===== config.mk =====
export PLATFORM = asap7
export DESIGN_NAME = byte_word_packer
export DESIGN_NICKNAME = d
export VERILOG_FILES = /design/src/rtl/byte_word_packer.sv
export SDC_FILE = /design/constraint.sdc
export NUM_CORES = 1
export LEC_CHECK = 0
export ABC_AREA = 1
export BUFFER_PORTS_ARGS = -buffer_cell BUFx2_ASAP7_75t_R
export CAP_MARGIN = 15
export CORE_MARGIN = 2
export CORE_UTILIZATION = 50
export CORNER = WC
export DETAILED_ROUTE_END_ITERATION = 10
export PLACE_DENSITY = 0.72
export RECOVER_POWER = 50
export SYNTH_ARGS = -nofsm -noshare
export SYNTH_HDL_FRONTEND = slang
export SYNTH_SLANG_ARGS = --single-unit

===== constraint.sdc =====
# times in ps, capacitances in fF
create_clock -name clk -period 1180 [get_ports clk]
set_input_delay 236 -clock clk [delete_from_list [all_inputs] [get_ports clk]]
set_output_delay 236 -clock clk [all_outputs]
set_load 2 [all_outputs]

===== src/rtl/byte_word_packer.sv =====
// rtl/byte_word_packer.sv - packs a byte stream into network-order words with a byte-keep mask
// Optional stats outputs (frame_count, partial_count) are enabled by defining BYTE_WORD_PACKER_STATS_EN.
module byte_word_packer #(
  parameter int BYTE_SIZE    = 8,
  parameter int OUTPUT_BYTES = 4
) (
  input  logic                              clk,
  input  logic                              rst_n,
  input  logic [BYTE_SIZE-1:0]              s_data,
  input  logic                              s_valid,
  input  logic                              s_last,
  output logic                              s_ready,
  output logic [OUTPUT_BYTES*BYTE_SIZE-1:0] m_data,
  output logic [OUTPUT_BYTES-1:0]           m_keep,
  output logic                              m_last,
  output logic                              m_valid,
  input  logic                              m_ready
`ifdef BYTE_WORD_PACKER_STATS_EN
  ,
  output logic [15:0]                       frame_count,
  output logic [15:0]                       partial_count
`endif
);

  localparam int W  = OUTPUT_BYTES * BYTE_SIZE;
  localparam int CW = $clog2(OUTPUT_BYTES);
  localparam logic [CW-1:0] LAST_LANE = CW'(OUTPUT_BYTES - 1);

  logic [CW-1:0]           r_cnt;
  logic [W-1:0]            r_acc;
  logic [W-1:0]            r_data;
  logic [OUTPUT_BYTES-1:0] r_keep;
  logic                    r_last;
  logic                    r_valid;

  logic [CW-1:0]           w_lane;
  logic [W-1:0]            w_acc_next;
  logic [OUTPUT_BYTES-1:0] w_keep_next;
  logic                    w_accept;
  logic                    w_complete;
  logic                    w_drain;

  assign s_ready    = rst_n && (!r_valid || m_ready);
  assign w_accept   = s_valid && s_ready;
  assign w_complete = w_accept && ((r_cnt == LAST_LANE) || s_last);
  assign w_drain    = r_valid && m_ready;

  // First byte goes to the top lane; lanes below the write point stay zero
  // because the accumulator is cleared at every completion.
  always_comb begin
    w_lane      = LAST_LANE - r_cnt;
    w_acc_next  = r_acc;
    w_keep_next = '0;
    for (int i = 0; i < OUTPUT_BYTES; i++) begin
      if (CW'(i) == w_lane) begin
        w_acc_next[i*BYTE_SIZE +: BYTE_SIZE] = s_data;
      end
      if (CW'(i) >= w_lane) begin
        w_keep_next[i] = 1'b1;
      end
    end
  end

  always_ff @(posedge clk) begin
    if (!rst_n) begin
      r_cnt   <= '0;
      r_acc   <= '0;
      r_data  <= '0;
      r_keep  <= '0;
      r_last  <= 1'b0;
      r_valid <= 1'b0;
    end else begin
      if (w_complete) begin
        r_data  <= w_acc_next;
        r_keep  <= w_keep_next;
        r_last  <= s_last;
        r_valid <= 1'b1;
        r_cnt   <= '0;
        r_acc   <= '0;
      end else begin
        if (w_accept) begin
          r_cnt <= r_cnt + 1'b1;
          r_acc <= w_acc_next;
        end
        if (w_drain) begin
          r_valid <= 1'b0;
        end
      end
    end
  end

  assign m_data  = r_data;
  assign m_keep  = r_keep;
  assign m_last  = r_last;
  assign m_valid = r_valid;

`ifdef BYTE_WORD_PACKER_STATS_EN
  logic [15:0] r_frame_count;
  logic [15:0] r_partial_count;

  always_ff @(posedge clk) begin
    if (!rst_n) begin
      r_frame_count   <= '0;
      r_partial_count <= '0;
    end else if (w_drain && r_last) begin
      r_frame_count <= r_frame_count + 16'd1;
      if (r_keep != {OUTPUT_BYTES{1'b1}}) begin
        r_partial_count <= r_partial_count + 16'd1;
      end
    end
  end

  assign frame_count   = r_frame_count;
  assign partial_count = r_partial_count;
`endif

endmodule


==> results of run 1 <==
-- worst paths after layout --
kind	startpoint	to	slack, ps	cells after the start
max	r_cnt[1]	m_data[21]	434	6
min	m_data[29]	m_data[29]	76	1
max reg2reg	r_cnt[1]	m_data[21]	434	6
min reg2reg	m_data[29]	m_data[29]	76	1
-- logic make-up (layout without fill, tap and decap cells) --
| group | after synthesis | count (layout) |
|---|---|---|
| AND/OR/NAND/NOR | 170 | 170 |
| AO/OA/AOI/OAI | 131 | 131 |
| buffers and inverters | 102 | 144 |
| flip-flops | 72 | 72 |
| XOR/XNOR | 1 | 1 |
-- critical path, stage by stage, from the launching register on --
cell      delay, ps
DFFHQNx1        241
INVx1           102
AO21x1          127
AOI21x1          50
BUFx2           119
NAND2x1          35
NAND2x1          24
-- Yosys cell counts --
| library cell | instances | area (µm²) |
|---|---|---|
| NAND2x1 | 126 | 11.02 |
| DFFHQNx1 | 72 | 21.00 |
| INVx1 | 69 | 3.018 |
| OAI21x1 | 52 | 6.065 |
| AOI21x1 | 46 | 5.365 |
| AO21x1 | 33 | 2.887 |
| BUFx2 | 22 | 1.604 |
| NOR2x1 | 21 | 1.837 |
| NAND3x1 | 18 | 2.887 |
| BUFx6f | 5 | 0.7290 |
| BUFx3 | 4 | 0.3499 |
| AND2x2 | 3 | 0.2624 |
| INVx2 | 1 | 0.05832 |
| INVx3 | 1 | 0.07290 |
| NOR2x2 | 1 | 0.1458 |
| OR2x2 | 1 | 0.08748 |
| XOR2x2 | 1 | 0.1604 |
-- through the flow --
step                hold slack (ps)  util (%)
floorplan                     74.28         -
global placement              76.22     54.74
detailed placement            76.49     54.74
CTS                           76.82     56.14
global route                  79.56     56.12
finish                        76.35     56.12
-- metal layers --
| metal | routed length [µm] | global-route usage (%) | vias up |
|---|---|---|---|
| M7 | 0 | 0 | - |
| M6 | 0 | 0 | 0 |
| M5 | 26 | 1.503 | 0 |
| M4 | 102 | 2.827 | 32 |
| M3 | 480 | 11.39 | 154 |
| M2 | 415 | 13.82 | 1913 |
| M1 | - | - | 1552 |
-- state kept, by name, indices dropped and copies added (netlist names) --
register / flops
r_cnt: 2
m_data: 32
m_keep: 4
r_acc: 32
m_valid: 1
m_last: 1
-- cell type report --
type / count / area [µm²] / area share, %
clock buffer: 16 / 1.560 / 2.481
sequential: 72 / 21.01 / 33.42
timing repair buffer: 57 / 4.155 / 6.609
tap: 78 / 2.274 / 3.618
multi-input combinational: 302 / 30.72 / 48.86
inverter: 71 / 3.149 / 5.009
-- power breakdown --
part,internal [W],switching [W],leakage (nW)
Combinational,0.00000436,0.0000103,577
Clock,0.0000173,0.0000185,24.8
Sequential,0.0000586,0.00000166,184
Total,0.0000803,0.0000305,786
==> reports/results.tsv, run 1 <==
stage	metric	value	unit
synthesis	synth_comb_area_leader	simple AND/OR/NAND/NOR gates	
drt	viasPerCell	6.126	
timing	setup-tns-final	0	ps
drt	detail_route.wl_per_cell	1.720	µm
layout	final_cells	596	
place	dp_hpwl	714.6	µm
layout	layout_common_cells	NAND2x1 (126), DFFHQNx1 (71), INVx1 (69)	
synthesis	yosys_register_bits	72	
outcome	status	finished with violations	
place	gp_congestion	0.5359	
grt	grt_pass1_vias	3471	
cts	cts_setup_buffers	0	
timing	fmax	1340	MHz
timing	finClkSkew	6.227	ps
floorplanning	rows	39	
grt	grt_max_degree	41	
timing	slew_headroom	-20.53	%
synthesis	syn_nets	489	
drt	drc	0	
floorplanning	io_pins	52	
synthesis	syn_area	57.55	µm²
layout	nets	526	
floorplanning	core	112.0	µm²
cts	clockBufferDepth	2	
cts	cts_made_buffers	9	
grt	grt-ovfl-total	0	
drt	drtAntennaViolNets	0	
timing	post-route-min-period	746.2	ps
timing	finalMaxSlewViolations	22	
cts	cts_max_level	3	
pwr	powerDensity	1774	nW/µm²
synthesis	synth-seq-area-share	36.48	%
cts	cts_tree	done	
synthesis	avgSynthCellArea	0.1209	µm²
cts	cts_resized	0	
timing	setup_viol	0	
timing	final_hold_viol_count	0	
timing	worstMarginPinSlew	385.7	ps
layout	diodes	0	
timing	grt_setup_unrepaired	false	
synthesis	synth_compound_area_share	24.88	%
synthesis	synth_xor_area_share	0.2787	%
floorplanning	die_area	216.9	µm²
drt	vias	3651	
setup_path	critPathKind	reg2reg	
drt	drt_wl_total	1.025	mm
floorplanning	start_util	51.37	%
floorplanning	die_h	14.73	µm
cts	cts_num_sinks	72	
layout	final_area	62.87	µm²
pwr	ir_worst_vdd	0.7999	mV
place	numPlacedInstances	580	
grt	groute.usage.overall	6.033	%
layout	drive_gt1_share	15.83	%
outcome	violations	slew limit	
synthesis	netlist_instances	476	
layout	layout_commonest_cell	NAND2x1	
setup_path	critPathLaunchType	flop	
place	dp_slack	467.1	ps
floorplanning	die_w	14.73	µm
setup_path	path_max_fanout	26	
drt	drt_iter0_markers	56	
pwr	p_leak	786.0	nW
grt	grt_pass1_wl	1.682	mm
synthesis	yosysWarnings	1	
setup_path	cp.required	1247	ps
setup_path	arrival	813	ps
synthesis	synth_simple_gate_area_share	28.22	%
layout	syn_to_final_growth	9.248	%
cts	clkSlewWorstSetupHoldPaths	32	ps
place	io_buffers	51	
timing	period_share	63.23	%
cts	cts_root_buf	BUFx4	
pwr	power	0.0001116	W
synthesis	synth_fa_ha_area_share	0	%
place	dpl-instance-area	61.32	µm²
hold_path	hold_class	reg2reg	
drt	firstDrtPassIters	4	
timing	fin_ws	433.8	ps
layout	filler_cell_count	607	
cts	cts_hold_buf	0	
setup_path	cp-end-kind	flop	
synthesis	ys_types	17	
cts	insertion_delay	90	ps
run	drv_cap	0	
Note: power is estimated with default switching activity, not from simulation.
==> run 2, diff against run 1 <==
==> constraint.sdc (replaced) <==
# times in ps, capacitances in fF
create_clock -name clk -period 720 [get_ports clk]
set_input_delay 144 -clock clk [delete_from_list [all_inputs] [get_ports clk]]
set_output_delay 144 -clock clk [all_outputs]
set_load 2 [all_outputs]
==> reports/results.tsv, run 2 (synthesis results as in run 1) <==
stage	metric	value	unit
timing	fmax	1879	MHz
cts	cts_hold_buf	0	
outcome	status	finished with violations	
drt	wirelength_m2	415	µm
layout	syn_to_final_growth	10.95	%
setup_path	path_depth	7	
cts	cts_resized	0	
cts	cts_made_buffers	9	
setup_path	cp_top_family	simple AND/OR/NAND/NOR gates	
floorplanning	die_area	216.9	µm²
hold_path	min_to	m_data[27]	
drt	firstDrtPassIters	2	
setup_path	regToRegSetupSlack	188	ps
cts	insertion_delay	92	ps
hold_path	hold_class	reg2reg	
timing	setup-tns-final	0	ps
grt	grt_max_degree	48	
pwr	net-switching-power	0.00005502	W
drt	drc	0	
floorplanning	die_h	14.73	µm
pwr	power_frac_clock	39.7	%
setup_path	rr_startpoint	r_cnt[0]	
cts	clkSlewWorstSetupHoldPaths	36	ps
floorplanning	die_w	14.73	µm
drt	drt_iter0_markers	53	
drt	vias	3685	
drt	drt_wl_total	1.010	mm
run	drv_cap	0	
setup_path	r2r_cells	7	
grt	grt_pass1_wl	1.674	mm
drt	drtAntennaViolNets	0	
pwr	power	0.0002051	W
pwr	powerDensity	3212	nW/µm²
drt	wl_m3	477	µm
layout	nets	528	
layout	diodes	0	
setup_path	cp-end-kind	flop	
timing	grt_setup_unrepaired	false	
setup_path	slowest_delay	144	ps
grt	groute.usage.overall	5.948	%
place	dp_slack	146.6	ps
grt	grt_pass1_vias	3514	
place	dp_hpwl	707.8	µm
drt	detail_route.wl_per_cell	1.689	µm
grt	grt-ovfl-total	0	
timing	fin_ws	187.8	ps
drt	viasPerCell	6.162	
hold_path	hp-start	m_data[27]	
setup_path	path_max_fanout	16	
timing	finClkSkew	5.575	ps
floorplanning	rows	39	
pwr	sequentialPowerShare	47.8	%
place	io_buffers	51	
pwr	switching_share	26.83	%
layout	layout_commonest_cell	NAND2x1	
cts	cts_tree	done	
setup_path	cp.required	807	ps
cts	cts_max_level	3	
floorplanning	io_pins	52	
hold_path	min_path_cells	1	
floorplanning	start_util	51.37	%
cts	cts_setup_buffers	0	
layout	layout_common_cells	NAND2x1 (126), DFFHQNx1 (70), INVx1 (69)	
pwr	p_comb_share	12.5	%
setup_path	critPathKind	reg2reg	
setup_path	critPathLaunchType	flop	
setup_path	cp_slowest_cell	DFFHQNx2	
place	gp_congestion	0.5319	
timing	post-route-min-period	532.2	ps
timing	period_share	73.92	%
drt	dr_wl_m4	80	µm
layout	drive_gt1_share	16.35	%
pwr	ir_worst_vdd	1.784	mV
pwr	p_int	0.0001492	W
timing	worstMarginPinSlew	379.7	ps
cts	clockBufferDepth	2	
pwr	p_leak	810.5	nW
timing	finalMaxSlewViolations	41	
setup_path	r2r_end	m_data[0]	
cts	cts_num_sinks	72	
floorplanning	core	112.0	µm²
setup_path	arrival	619	ps
outcome	violations	slew limit	
setup_path	critPathBufInv	2	
cts	cts_root_buf	BUFx4	
timing	setup_viol	0	
timing	final_hold_viol_count	0	
drt	top_layer_used	M5	
timing	slew_headroom	-18.64	%
setup_path	cp_cell_sequence	BUFx2, NOR2x1, INVx1, OAI21x1, NOR2x1, NAND2x1, NAND2x1	
## run 2: changes by cell type in the layout (fill, tap and decap cells not counted)
cell | before | now
BUFx5 | 0 | 1
INVx3 | 1 | 3
DFFHQNx1 | 71 | 70
BUFx3 | 0 | 1
INVx2 | 1 | 2
DFFHQNx2 | 1 | 2
BUFx2 | 63 | 57
INVx6 | 0 | 1
BUFx24 | 0 | 2
## run 2: per-layer routing
layer,GRT usage [%],vias up
M1,-,1556
M5,2.142,0
M6,0,0
M2,13.43,1941
M7,0,-
M4,2.148,39
M3,11.38,149
## run 2: power groups by stage
| stage | logic (W) | clock network (W) | registers (W) |
|---|---|---|---|
| after CTS | 0.0000259 | 0.0000822 | 0.0000979 |
| after global routing | 0.0000272 | 0.0000848 | 0.0000980 |
| after global placement | 0.0000257 | 0 | 0.000102 |
| after detailed placement | 0.0000258 | 0 | 0.000102 |
| final | 0.0000256 | 0.0000815 | 0.0000980 |
| after floorplan | 0.0000226 | 0 | 0.000101 |
## run 2: worst max-delay path by stage
stage / to / slack [ps] / startpoint
detailed placement: m_data[2] / 147 / s_valid
finish: m_data[0] / 188 / r_cnt[0]
floorplan: m_data[10] / 304 / rst_n
CTS: m_data[0] / 191 / r_cnt[0]
global placement: m_keep[1] / 151 / s_valid
global route: m_data[0] / 167 / r_cnt[0]
## run 2: worst reg2reg max path, stage delays in order, from the launching register on
cell	delay (ps)
DFFHQNx2	144
BUFx2	93
NOR2x1	140
INVx1	45
OAI21x1	35
NOR2x1	24
NAND2x1	27
NAND2x1	20
## run 2: metrics by stage
step / hold WS (ps) / instance area (µm²) / cells / utilization [%]
global placement: 76.10 / 61.53 / 582 / 54.93
CTS: 76.62 / 63.86 / 598 / 57.01
floorplan: 74.28 / 57.55 / 476 / -
global route: 79.03 / 63.85 / 598 / 57.00
finish: 76.10 / 63.85 / 598 / 57.00
detailed placement: 76.60 / 61.53 / 582 / 54.93
## run 2: area by class of cell
cell class	count	area, µm²
fill	616	48.17
multi-input combinational	302	30.72
sequential	72	21.02
timing repair buffer	59	4.359
inverter	71	3.135
tap	78	2.274
clock buffer	12	1.997
clock inverter	4	0.3353
